--- config.mk ---
export PLATFORM = asap7
export DESIGN_NAME = deserial_vec_flat
export DESIGN_NICKNAME = d
export VERILOG_FILES = /design/src/rtl/deserial_vec_if.sv /design/src/rtl/deserial_vec.sv /design/src/flat_wrapper.sv
export SDC_FILE = /design/constraint.sdc
export NUM_CORES = 1
export LEC_CHECK = 0
export BUFFER_PORTS_ARGS = -buffer_cell BUFx2_ASAP7_75t_R
export CAP_MARGIN = 15
export CORE_UTILIZATION = 57
export CORNER = WC
export CTS_BUF_LIST = BUFx4_ASAP7_75t_R BUFx8_ASAP7_75t_R BUFx16f_ASAP7_75t_R
export CTS_CLUSTER_SIZE = 24
export DETAILED_ROUTE_END_ITERATION = 6
export GPL_ROUTABILITY_DRIVEN = 0
export GPL_TIMING_DRIVEN = 0
export PLACE_DENSITY = 0.81
export SYNTH_ARGS = -nofsm -noshare
export SYNTH_HDL_FRONTEND = slang
export SYNTH_SLANG_ARGS = --single-unit
--- constraint.sdc ---
# times in ps, capacitances in fF
create_clock -name clk -period 416 [get_ports clk]
set_clock_uncertainty 10 [all_clocks]
set_input_delay 41.6 -clock clk [delete_from_list [all_inputs] [get_ports clk]]
set_output_delay 41.6 -clock clk [all_outputs]
set_load 1 [all_outputs]
--- src/rtl/deserial_vec_if.sv ---
// Serial sample lane into deserial_vec and the parallel vector it produces.
interface deserial_vec_if #(
  parameter int unsigned CORE   = 4,
  parameter int unsigned DWIDTH = 16
);
  logic                     deserial_start;
  logic                     in_valid;
  logic signed [DWIDTH-1:0] in_data;
  logic                     flush;
  logic signed [DWIDTH-1:0] out_data [CORE];
  logic                     out_valid;
  logic                     busy;

  modport master (
    output deserial_start, in_valid, in_data, flush,
    input  out_data, out_valid, busy
  );

  modport slave (
    input  deserial_start, in_valid, in_data, flush,
    output out_data, out_valid, busy
  );
endinterface

--- src/rtl/deserial_vec.sv ---
// Collects CORE serial samples (lane 0 first) into a registered parallel vector.
// Optional early frame termination via flush when DESERIAL_FLUSH_EN is defined.
module deserial_vec #(
  parameter int unsigned CORE   = 4,
  parameter int unsigned DWIDTH = 16,
  parameter int unsigned LWIDTH = 3
) (
  input  logic          clk,
  input  logic          xrst,
  deserial_vec_if.slave bus
);
  localparam logic [0:0] IDLE = 1'b0;
  localparam logic [0:0] FILL = 1'b1;

  logic [0:0]               state_q, state_d;
  logic [LWIDTH-1:0]        cnt_q, cnt_d;
  logic signed [DWIDTH-1:0] buf_q [CORE];
  logic signed [DWIDTH-1:0] buf_d [CORE];
  logic signed [DWIDTH-1:0] out_q [CORE];
  logic signed [DWIDTH-1:0] out_d [CORE];
  logic signed [DWIDTH-1:0] merged [CORE];
  logic                     out_valid_q, out_valid_d;
  logic                     flush_c;

`ifdef DESERIAL_FLUSH_EN
  assign flush_c = bus.flush;
`else
  logic unused_flush;
  assign unused_flush = bus.flush;
  assign flush_c      = 1'b0;
`endif

  // Fill buffer with the current sample written at the current lane.
  always_comb begin
    for (int i = 0; i < int'(CORE); i++) begin
      merged[i] = buf_q[i];
      if (bus.in_valid && (LWIDTH'(i) == cnt_q)) merged[i] = bus.in_data;
    end
  end

  // Next-state: start has priority, then completion/flush, then plain accept.
  always_comb begin
    state_d     = state_q;
    cnt_d       = cnt_q;
    buf_d       = buf_q;
    out_d       = out_q;
    out_valid_d = 1'b0;
    if (bus.deserial_start) begin
      state_d = FILL;
      cnt_d   = '0;
      for (int i = 0; i < int'(CORE); i++) buf_d[i] = '0;
      if (bus.in_valid) begin
        buf_d[0] = bus.in_data;
        cnt_d    = LWIDTH'(1);
      end
    end else if (state_q == FILL) begin
      if ((bus.in_valid && (cnt_q == LWIDTH'(CORE - 1))) || flush_c) begin
        out_d       = merged;
        out_valid_d = 1'b1;
        state_d     = IDLE;
        cnt_d       = '0;
      end else if (bus.in_valid) begin
        buf_d = merged;
        cnt_d = cnt_q + LWIDTH'(1);
      end
    end
  end

  always_ff @(posedge clk or negedge xrst) begin
    if (!xrst) begin
      state_q     <= IDLE;
      cnt_q       <= '0;
      out_valid_q <= 1'b0;
      for (int i = 0; i < int'(CORE); i++) begin
        buf_q[i] <= '0;
        out_q[i] <= '0;
      end
    end else begin
      state_q     <= state_d;
      cnt_q       <= cnt_d;
      out_valid_q <= out_valid_d;
      buf_q       <= buf_d;
      out_q       <= out_d;
    end
  end

  assign bus.out_data  = out_q;
  assign bus.out_valid = out_valid_q;
  assign bus.busy      = (state_q == FILL);
endmodule

--- src/flat_wrapper.sv ---
// flat-port wrapper written by rule: the top's interface ports become plain ports
module deserial_vec_flat 
#(
  parameter int unsigned CORE   = 4,
  parameter int unsigned DWIDTH = 16,
  parameter int unsigned LWIDTH = 3
)
  (clk, xrst, bus_deserial_start, bus_in_valid, bus_in_data, bus_flush, bus_out_data, bus_out_valid, bus_busy);
  deserial_vec_if #(.CORE(CORE), .DWIDTH(DWIDTH)) bus_i ();
  input  logic clk;
  input  logic xrst;
  input wire logic [$bits(bus_i.deserial_start)-1:0] bus_deserial_start;
  input wire logic [$bits(bus_i.in_valid)-1:0] bus_in_valid;
  input wire logic [$bits(bus_i.in_data)-1:0] bus_in_data;
  input wire logic [$bits(bus_i.flush)-1:0] bus_flush;
  output wire logic [$bits(bus_i.out_data)-1:0] bus_out_data;
  output wire logic [$bits(bus_i.out_valid)-1:0] bus_out_valid;
  output wire logic [$bits(bus_i.busy)-1:0] bus_busy;
  assign bus_i.deserial_start = bus_deserial_start;
  assign bus_i.in_valid = bus_in_valid;
  assign bus_i.in_data = bus_in_data;
  assign bus_i.flush = bus_flush;
  assign bus_out_data = {>>{bus_i.out_data}};
  assign bus_out_valid = bus_i.out_valid;
  assign bus_busy = bus_i.busy;
  deserial_vec #(.CORE(CORE), .DWIDTH(DWIDTH), .LWIDTH(LWIDTH)) u_core (.clk(clk), .xrst(xrst), .bus(bus_i));
endmodule
==> flow_summary.yaml, run 1 <==
logic_synthesis:
  synth.area.top_cells: "DFFASRHQNx1 (58%), OA21x2 (8.6%), INVx1 (6.6%)"
  yosys.area.top_type: "DFFASRHQNx1"
  ys_types: 29
  synth_area_um2: 76.7
  syn-mean-instance-area_um2: 0.153
  synth_ff_type: "DFFASRHQNx1"
  synth_seq_area_share: 0.578
  synth_common_cells: "DFFASRHQNx1 (117), INVx1 (116), OA21x2 (65), NAND2x1 (51), AO32x1 (33)"
  synth_cells: 501
  yosysWarnings: 1
  synthArstFlopShare: 1.00
  netlist.area_leader.share: 0.578
  synth_most_common_cell: "DFFASRHQNx1"
  synth-seq-cells: 117
timing:
  hold_viol: 0
  max-slew-margin-rel: 0.253
  grt_setup_unrepaired: "true"
  worstMarginPinSlew_ps: 239
  min_period_ps: 416
  finalSetupViolCount: 0
  fmax_mhz: 2400
  drv_slew: 0
  fin_crit_sh: 1.00
worst_setup_path:
  ff2ff_path_depth: 6
  cp_cell_sequence: "BUFx3 -> OR4x1 -> OA21x2 -> BUFx6f -> AO32x1 -> BUFx3"
  reg2reg_slack_ps: 0.004
  crit_top_cell: "BUFx3"
  crit_fanout: 6
  reg2reg_to: "u_core.buf_q[42]"
  endpoint: "u_core.buf_q[42]"
  max_stage_delay_ps: 115
  startpoint: "u_core.cnt_q[0]"
  crit-reg2reg-launch: "u_core.cnt_q[0]"
  crit_arrival_ps: 549
  endpoint_kind: "flip-flop"
  cp_data_required_time_ps: 549
  crit_slowest_cell: "DFFASRHQNx1"
  startpoint_type: "flip-flop"
  worstSetupPathType: "flip-flop to flip-flop"
finish:
  drive_gt1_frac: 0.435
  fin_cells: 904
  fin_nets: 830
  multi_input_area_um2: 21.4
  final-seq-area_um2: 44.4
  n_fill_cell: 535
  diodes: 0
  fin_area_um2: 105
  syn_to_final_growth_pct: 36.6
floorplan:
  die_y_um: 13.6
  io_pins: 87
  dieArea_um2: 185
  start_util: 0.586
  fp.dieW_um: 13.6
  core.rowCount: 42
  core_um2: 131
placed_design:
  dpl_cell_area_um2: 91.2
  io_buffers: 84
  place_inst: 787
  place_hpwl_mm: 1.14
clock_network:
  cts_root_buf: "BUFx4"
  clk_path_buf_depth: 2
  cts_tree: "done"
  cts_buffers: 17
  clock-sinks: 117
  clk_latency_ps: 164
  clkTransAtPathRegs_ps: 20
  htree_num_levels: 4
routing:
  drtIter0Drc: 149
  routedWlPerCell_um: 1.98
  vias_per_cell: 6.52
  first_pass_iters: 3
  drcViolationCount: 0
  via_count: 5893
  antenna_left: 0
  drt-total-wl_mm: 1.79
run:
  cap_violations: 0
pwr:
  ir_worst_vdd_uv: 4550
  power_density_nw_per_um2: 9430
  power_mw: 0.989
  power_leakage_nw: 1090
status:
  status: "completed"
min_path:
  hold_class: "input port to flip-flop"
  holdPathStages: 5
grt:
  grt.overflow.total: 0
  grt_pass1_wl_mm: 2.76
  grt_max_degree: 51
  grt_pass1_vias: 5449
  grt_use_total: 0.122
worst max-delay path, delay by kind of cell (launching register included):
| family | cells | cell delay (ps) |
|---|---|---|
| buffers and inverters | 3 | 111 |
| AO/OA/AOI/OAI | 2 | 101 |
| AND/OR/NAND/NOR | 1 | 55 |
| flip-flops | 1 | 115 |
state kept, by name, summed over array words and instances (netlist names):
name,count
u_core.bus.out_data,64
u_core.buf_q,48
u_core.cnt_q,3
u_core.bus.busy,1
u_core.bus.out_valid,1
through the flow:
step	hold WS, ps	setup WS [ps]	setup TNS, ps	utilization
finish	2.03	0.00400	0	0.800
global route	1.33	-2.56	-28.7	0.800
CTS	5.63	-0.0565	-0.0565	0.792
detailed placement	52.5	-11.0	-89.5	0.696
global placement	74.2	-3.07	-24.2	0.690
floorplan	3.35	26.7	0	-
worst min path at each step:
stage | start | endpoint
6_report | bus_deserial_start | u_core.cnt_q[2]
5_1_grt | bus_deserial_start | u_core.cnt_q[2]
4_1_cts | bus_deserial_start | u_core.cnt_q[2]
3_5_place_dp | xrst | u_core.bus.out_data[8]
3_3_place_gp | bus_in_data[15] | u_core.buf_q[63]
2_1_floorplan | xrst | u_core.buf_q[16]
layer usage:
layer / up-vias / GRT usage / wire length [µm]
M7: - / 0 / 0
M6: 0 / 0 / 0
M5: 0 / 0.0436 / 69
M4: 74 / 0.0433 / 269
M3: 550 / 0.251 / 932
M2: 3174 / 0.266 / 523
M1: 2095 / - / -
layout by cell type (no fill, tap or decap), drive strengths merged:
master and n:
OR3 2, NAND2 52, AND4 2, OA21 65, OR2 1, NOR2 2, OR4 1, AO22 16
DFFASRHQN 117, OA211 2, TIEHI 117, AOI211 1, AO32 33, AND5 2, INV 122, OA31 1
OR5 16, AO21 3, BUF 265
cells by family (layout without fill, tap and decap cells):
| family | Yosys count | count (layout) | synth area share |
|---|---|---|---|
| AO/OA/AOI/OAI | 121 | 121 | 0.178 |
| flip-flops | 117 | 117 | 0.578 |
| AND/OR/NAND/NOR | 78 | 78 | 0.100 |
| buffers and inverters | 184 | 387 | 0.144 |
| other | 1 | 117 | 0.000570 |
what timing repair did:
action / CTS / global route
gates resized for setup: 0 / 9
setup endpoints to repair: 64 / 39
hold buffers: 73 / 0
hold endpoints to repair: 185 / 0
setup buffers: 3 / 8
pin swaps: 0 / 3
cloned: 0 / 3
final cells by class:
type,instances,area share
tie cells,117,0.0488
inverters,119,0.0506
clock inverters,3,0.00167
clock buffers,27,0.0652
well taps,84,0.0234
plain buffers,65,0.0549
repair buffers,173,0.128
multi-input cells,199,0.204
flip-flops and latches,117,0.423
power breakdown:
part / leakage (nW) / switching (mW) / internal, mW
Clock: 147 / 0.115 / 0.280
Sequential: 259 / 0.0233 / 0.310
Combinational: 685 / 0.118 / 0.140
No activity file was read; power rests on OpenSTA's default activity.
==> run 2, diff against run 1 <==
--- a/config.mk
+++ b/config.mk
@@ -5,16 +5,17 @@
 export SDC_FILE = /design/constraint.sdc
 export NUM_CORES = 1
 export LEC_CHECK = 0
-export BUFFER_PORTS_ARGS = -buffer_cell BUFx2_ASAP7_75t_R
 export CAP_MARGIN = 15
-export CORE_UTILIZATION = 57
+export CORE_UTILIZATION = 62
 export CORNER = WC
 export CTS_BUF_LIST = BUFx4_ASAP7_75t_R BUFx8_ASAP7_75t_R BUFx16f_ASAP7_75t_R
 export CTS_CLUSTER_SIZE = 24
 export DETAILED_ROUTE_END_ITERATION = 6
+export DONT_BUFFER_PORTS = 1
 export GPL_ROUTABILITY_DRIVEN = 0
 export GPL_TIMING_DRIVEN = 0
-export PLACE_DENSITY = 0.81
+export PLACE_DENSITY = 0.8
+export SETUP_SLACK_MARGIN = 50.0
 export SYNTH_ARGS = -nofsm -noshare
 export SYNTH_HDL_FRONTEND = slang
 export SYNTH_SLANG_ARGS = --single-unit
==> constraint.sdc (replaced) <==
# times in ps, capacitances in fF
create_clock -name clk -period 400 [get_ports clk]
set_clock_uncertainty 10 [all_clocks]
set_input_delay 40 -clock clk [delete_from_list [all_inputs] [get_ports clk]]
set_output_delay 40 -clock clk [all_outputs]
set_load 1 [all_outputs]
==> flow_summary.yaml, run 2 (synthesis gave the netlist of run 1 again) <==
timing:
  drv_slew: 0
  fin_crit_sh: 1.07
  hold_viol: 0
  fmax_mhz: 2350
  worstMarginPinSlew_ps: 243
  finalWorstSetupSlack_ps: -26.0
  min_period_ps: 426
  grt_setup_unrepaired: "true"
  tns_ps: -1009
  max-slew-margin-rel: 0.241
  finalSetupViolCount: 87
clock_network:
  cts_tree: "done"
  htree_num_levels: 4
  clock-sinks: 117
  clk_path_buf_depth: 2
  cts_buffers: 17
  clkTransAtPathRegs_ps: 21
  cts_root_buf: "BUFx4"
  clk_latency_ps: 159
routing:
  drcViolationCount: 0
  m2_length_um: 600
  via_count: 6457
  drt-total-wl_mm: 2.38
  m4WireLength_um: 408
  first_pass_iters: 4
  antenna_left: 0
  routedWlPerCell_um: 2.76
  wl_m3_mm: 1.24
  drtIter0Drc: 247
  vias_per_cell: 7.47
placed_design:
  io_buffers: 0
  place_hpwl_mm: 1.07
  preCtsSetupSlack_ps: -6.70
  place_inst: 697
floorplan:
  fp.dieW_um: 13.1
  io_pins: 87
  dieArea_um2: 172
  die_y_um: 13.1
  core_um2: 120
  start_util: 0.642
  core.rowCount: 40
worst_setup_path:
  cp_cell_sequence: "NOR2x1 -> BUFx3 -> AOI211x1 -> BUFx6f -> BUFx6f -> AO32x1 -> BUFx3"
  max_stage_delay_ps: 113
  worstSetupPathType: "flip-flop to flip-flop"
  crit_buf_inv: 4
  startpoint_type: "flip-flop"
  crit_arrival_ps: 535
  ff2ff_path_depth: 7
  endpoint_kind: "flip-flop"
  reg2reg_to: "u_core.buf_q[26]"
  reg2reg_slack_ps: -26
  cp_data_required_time_ps: 509
  path_delay_family: "buffers and inverters"
  crit-reg2reg-launch: "u_core.cnt_q[0]"
  crit_slowest_cell: "DFFASRHQNx1"
  crit_fanout: 6
pwr:
  p_switching_mw: 0.277
  power_frac_seq: 0.362
  clockPowerShare: 0.406
  power_leakage_nw: 1410
  ir_worst_vdd_uv: 7900
  p_int_mw: 0.691
  combPwrFrac: 0.232
  power_mw: 0.969
  power_density_nw_per_um2: 8940
  swShare: 0.286
finish:
  drive_gt1_frac: 0.429
  fin_nets: 792
  final_cell_mix: "DFFASRHQNx1 (117), TIEHIx1 (117), INVx1 (115)"
  diodes: 0
  largest_reg_flops: 64
  syn_to_final_growth_pct: 41.3
  fin_cells: 864
run:
  cap_violations: 0
grt:
  grt_pass1_vias: 5470
  grt_use_total: 0.142
  grt.overflow.total: 0
  grt_max_degree: 118
  grt_pass1_wl_mm: 3.04
min_path:
  hold_class: "input port to async pin"
status:
  violations: "setup timing"
  status: "finished with violations"
[run 2: repair_timing]
| item | in CTS | in global routing |
|---|---|---|
| endpoints found under the setup margin | 114 | 117 |
| gates cloned | 10 | 8 |
| endpoints found under the hold margin | 186 | 1 |
| pin swaps | 10 | 7 |
| hold buffers | 90 | 1 |
| setup buffers | 22 | 4 |
[run 2: area by class of cell]
class	instances	area, µm²
repair buffers	135	14.1
multi-input cells	199	22.2
plain buffers	65	8.24
flip-flops and latches	117	44.4
inverters	119	5.37
fillers	316	11.1
clock inverters	10	0.656
well taps	80	2.33
clock buffers	22	5.96
tie cells	117	5.12
[run 2: metal layers]
layer | track usage | vias to the layer above | share of wire
M1 | - | 2021 | -
M2 | 0.294 | 3409 | 0.25
M3 | 0.299 | 894 | 0.52
M4 | 0.0574 | 133 | 0.17
M5 | 0.0452 | 0 | 0.056
M6 | 0 | 0 | 0
M7 | 0 | - | 0
[run 2: power groups by stage]
stage / sequential [mW] / combinational (mW) / clock, mW
2_1_floorplan: 0.348 / 0.156 / 0
3_3_place_gp: 0.350 / 0.175 / 0
3_5_place_dp: 0.351 / 0.177 / 0
4_1_cts: 0.347 / 0.210 / 0.386
5_1_grt: 0.353 / 0.233 / 0.403
6_report: 0.351 / 0.225 / 0.394
[run 2: worst max path at each step]
stage | startpoint | endpoint | cells after the start
6_report | u_core.cnt_q[0] | u_core.buf_q[26] | 7
5_1_grt | u_core.cnt_q[1] | u_core.buf_q[24] | 7
4_1_cts | u_core.cnt_q[0] | u_core.buf_q[42] | 6
3_5_place_dp | u_core.cnt_q[0] | u_core.bus.out_data[34] | 5
3_3_place_gp | u_core.cnt_q[0] | u_core.bus.out_data[33] | 5
2_1_floorplan | u_core.cnt_q[1] | u_core.buf_q[37] | 6
[run 2: worst reg2reg max path: stages, from the launching register on]
cell         delay [ps]
DFFASRHQNx1         113
NOR2x1               44
BUFx3                38
AOI211x1             34
BUFx6f               43
BUFx6f               31
AO32x1               43
BUFx3                30
[run 2: stage by stage]
step           area, µm²  hold slack (ps)   util
2_1_floorplan       82.6             1.75      -
3_3_place_gp        85.0             5.81  0.711
3_5_place_dp        85.0             4.30  0.711
4_1_cts              103             3.60  0.866
5_1_grt              108             6.80  0.907
6_report             108             7.94  0.907
==> run 3, diff against run 2 <==
--- a/config.mk
+++ b/config.mk
@@ -9,11 +9,12 @@
 export CORE_UTILIZATION = 62
 export CORNER = WC
 export CTS_BUF_LIST = BUFx4_ASAP7_75t_R BUFx8_ASAP7_75t_R BUFx16f_ASAP7_75t_R
-export CTS_CLUSTER_SIZE = 24
+export CTS_CLUSTER_SIZE = 30
 export DETAILED_ROUTE_END_ITERATION = 6
 export DONT_BUFFER_PORTS = 1
 export GPL_ROUTABILITY_DRIVEN = 0
 export GPL_TIMING_DRIVEN = 0
+export MAX_ROUTING_LAYER = M5
 export PLACE_DENSITY = 0.8
 export SETUP_SLACK_MARGIN = 50.0
 export SYNTH_ARGS = -nofsm -noshare
==> flow_summary.yaml, run 3 (synthesis gave the netlist of run 1 again) <==
routing:
  first_pass_iters: 4
  vias_per_cell: 7.33
  via_count: 6315
  routedWlPerCell_um: 2.73
  drtIter0Drc: 208
  drt-total-wl_mm: 2.35
  antenna_left: 0
  drcViolationCount: 0
floorplan:
  core_um2: 120
  die_y_um: 13.1
  io_pins: 87
  fp.dieW_um: 13.1
  dieArea_um2: 172
  core.rowCount: 40
  start_util: 0.642
finish:
  fin_cells: 862
  n_fill_cell: 349
  diodes: 0
  syn_to_final_growth_pct: 39.7
  fin_area_um2: 107
  largest_reg_flops: 64
  fin_nets: 790
  drive_gt1_frac: 0.426
  final_cell_mix: "DFFASRHQNx1 (117), TIEHIx1 (117), INVx1 (115)"
worst_setup_path:
  crit_arrival_ps: 535
  path_delay_family: "buffers and inverters"
  worstSetupPathType: "flip-flop to flip-flop"
  max_stage_delay_ps: 112
  cp_cell_sequence: "NOR2x1 -> BUFx3 -> AOI211x1 -> BUFx6f -> BUFx6f -> AO32x1 -> BUFx3"
  crit_buf_inv: 4
  startpoint_type: "flip-flop"
  endpoint_kind: "flip-flop"
  crit_fanout: 6
  crit_slowest_cell: "DFFASRHQNx1"
  cp_data_required_time_ps: 512
pwr:
  power_frac_seq: 0.363
  combPwrFrac: 0.231
  power_mw: 0.964
  power_leakage_nw: 1350
  p_switching_mw: 0.274
  ir_worst_vdd_uv: 8350
  clockPowerShare: 0.406
  p_int_mw: 0.689
  swShare: 0.284
  power_density_nw_per_um2: 9000
clock_network:
  clk_latency_ps: 160
  clkTransAtPathRegs_ps: 20
  cts_root_buf: "BUFx4"
  htree_num_levels: 4
  clock-sinks: 117
  cts_tree: "done"
  cts_buffers: 17
  clk_path_buf_depth: 2
timing:
  fin_crit_sh: 1.06
  max-slew-margin-rel: 0.126
  grt_setup_unrepaired: "true"
  finalWorstSetupSlack_ps: -22.8
  hold_viol: 3
  drv_slew: 0
  fin_hold_ws_ps: -1.53
  worstMarginPinSlew_ps: 280
  fmax_mhz: 2360
  finalSetupViolCount: 85
  min_period_ps: 423
run:
  cap_violations: 0
grt:
  grt.overflow.total: 0
  grt_use_total: 0.185
  grt_pass1_vias: 5432
  grt_pass1_wl_mm: 3.05
  grt_max_degree: 118
placed_design:
  place_inst: 697
  dpl_cell_area_um2: 85.0
  io_buffers: 0
  place_hpwl_mm: 1.07
status:
  status: "finished with violations"
  violations: "hold timing, setup timing"
min_path:
  hold_class: "input port to async pin"
[run 3: cell types whose count changed in the layout (fill, tap and decap cells not counted), sizes merged]
cell / previous run / this run
BUF: 222 / 220
[run 3: power by group through the flow]
| stage | registers (mW) | clock network (mW) | logic (mW) |
|---|---|---|---|
| floorplan | 0.348 | 0 | 0.156 |
| global placement | 0.350 | 0 | 0.175 |
| detailed placement | 0.351 | 0 | 0.177 |
| CTS | 0.347 | 0.386 | 0.210 |
| global route | 0.353 | 0.402 | 0.233 |
| finish | 0.350 | 0.391 | 0.223 |
[run 3: final timing paths]
check / from / to / slack (ps) / cells past startpoint
max: u_core.cnt_q[1] / u_core.buf_q[26] / -23 / 7
min: xrst / u_core.bus.out_data[7] / -2 / 5
max reg2reg: u_core.cnt_q[1] / u_core.buf_q[26] / -23 / 7
min reg2reg: u_core.buf_q[51] / u_core.bus.out_data[51] / 85 / 2
max in group asynchronous: xrst / u_core.bus.out_data[40] / 266 / 5
min in group clk: bus_deserial_start / u_core.bus.busy / 17 / 5
[run 3: area by class of cell]
| cell class | instances | area, µm² | area share |
|---|---|---|---|
| clock inverter | 10 | 0.656 | 0.00612 |
| inverter | 119 | 5.37 | 0.0500 |
| timing repair buffer | 133 | 13.1 | 0.122 |
| tie | 117 | 5.12 | 0.0477 |
| buffer | 65 | 8.14 | 0.0759 |
| multi-input combinational | 199 | 22.2 | 0.207 |
| sequential | 117 | 44.4 | 0.414 |
| clock buffer | 22 | 5.96 | 0.0556 |
| tap | 80 | 2.33 | 0.0218 |
[run 3: per-layer routing]
metal	vias up	GRT usage	wire length (µm)
M1	2017	-	-
M2	3311	0.306	615
M3	862	0.299	1210
M4	125	0.0490	401
M5	0	0.0429	127
M6	0	-	0
M7	-	-	0
[run 3: tightest hold or removal path: stages]
cell,delay [ps]
BUFx2,19
BUFx2,23
BUFx2,25
BUFx8,30
BUFx8,77
[run 3: what timing repair did]
item | CTS | global route
setup buffers | 22 | 5
pin swaps | 10 | 9
endpoints found under the setup margin | 114 | 117
hold buffers | 90 | 1
cloned | 9 | 6
endpoints found under the hold margin | 186 | 1
[run 3: stage by stage]
stage / setup WS, ps / utilization / TNS [ps]
floorplan: 31.3 / - / 0
global placement: 3.80 / 0.711 / 0
detailed placement: -6.75 / 0.711 / -68.2
CTS: 4.65 / 0.864 / 0
global route: -31.3 / 0.897 / -1381
finish: -22.8 / 0.897 / -853
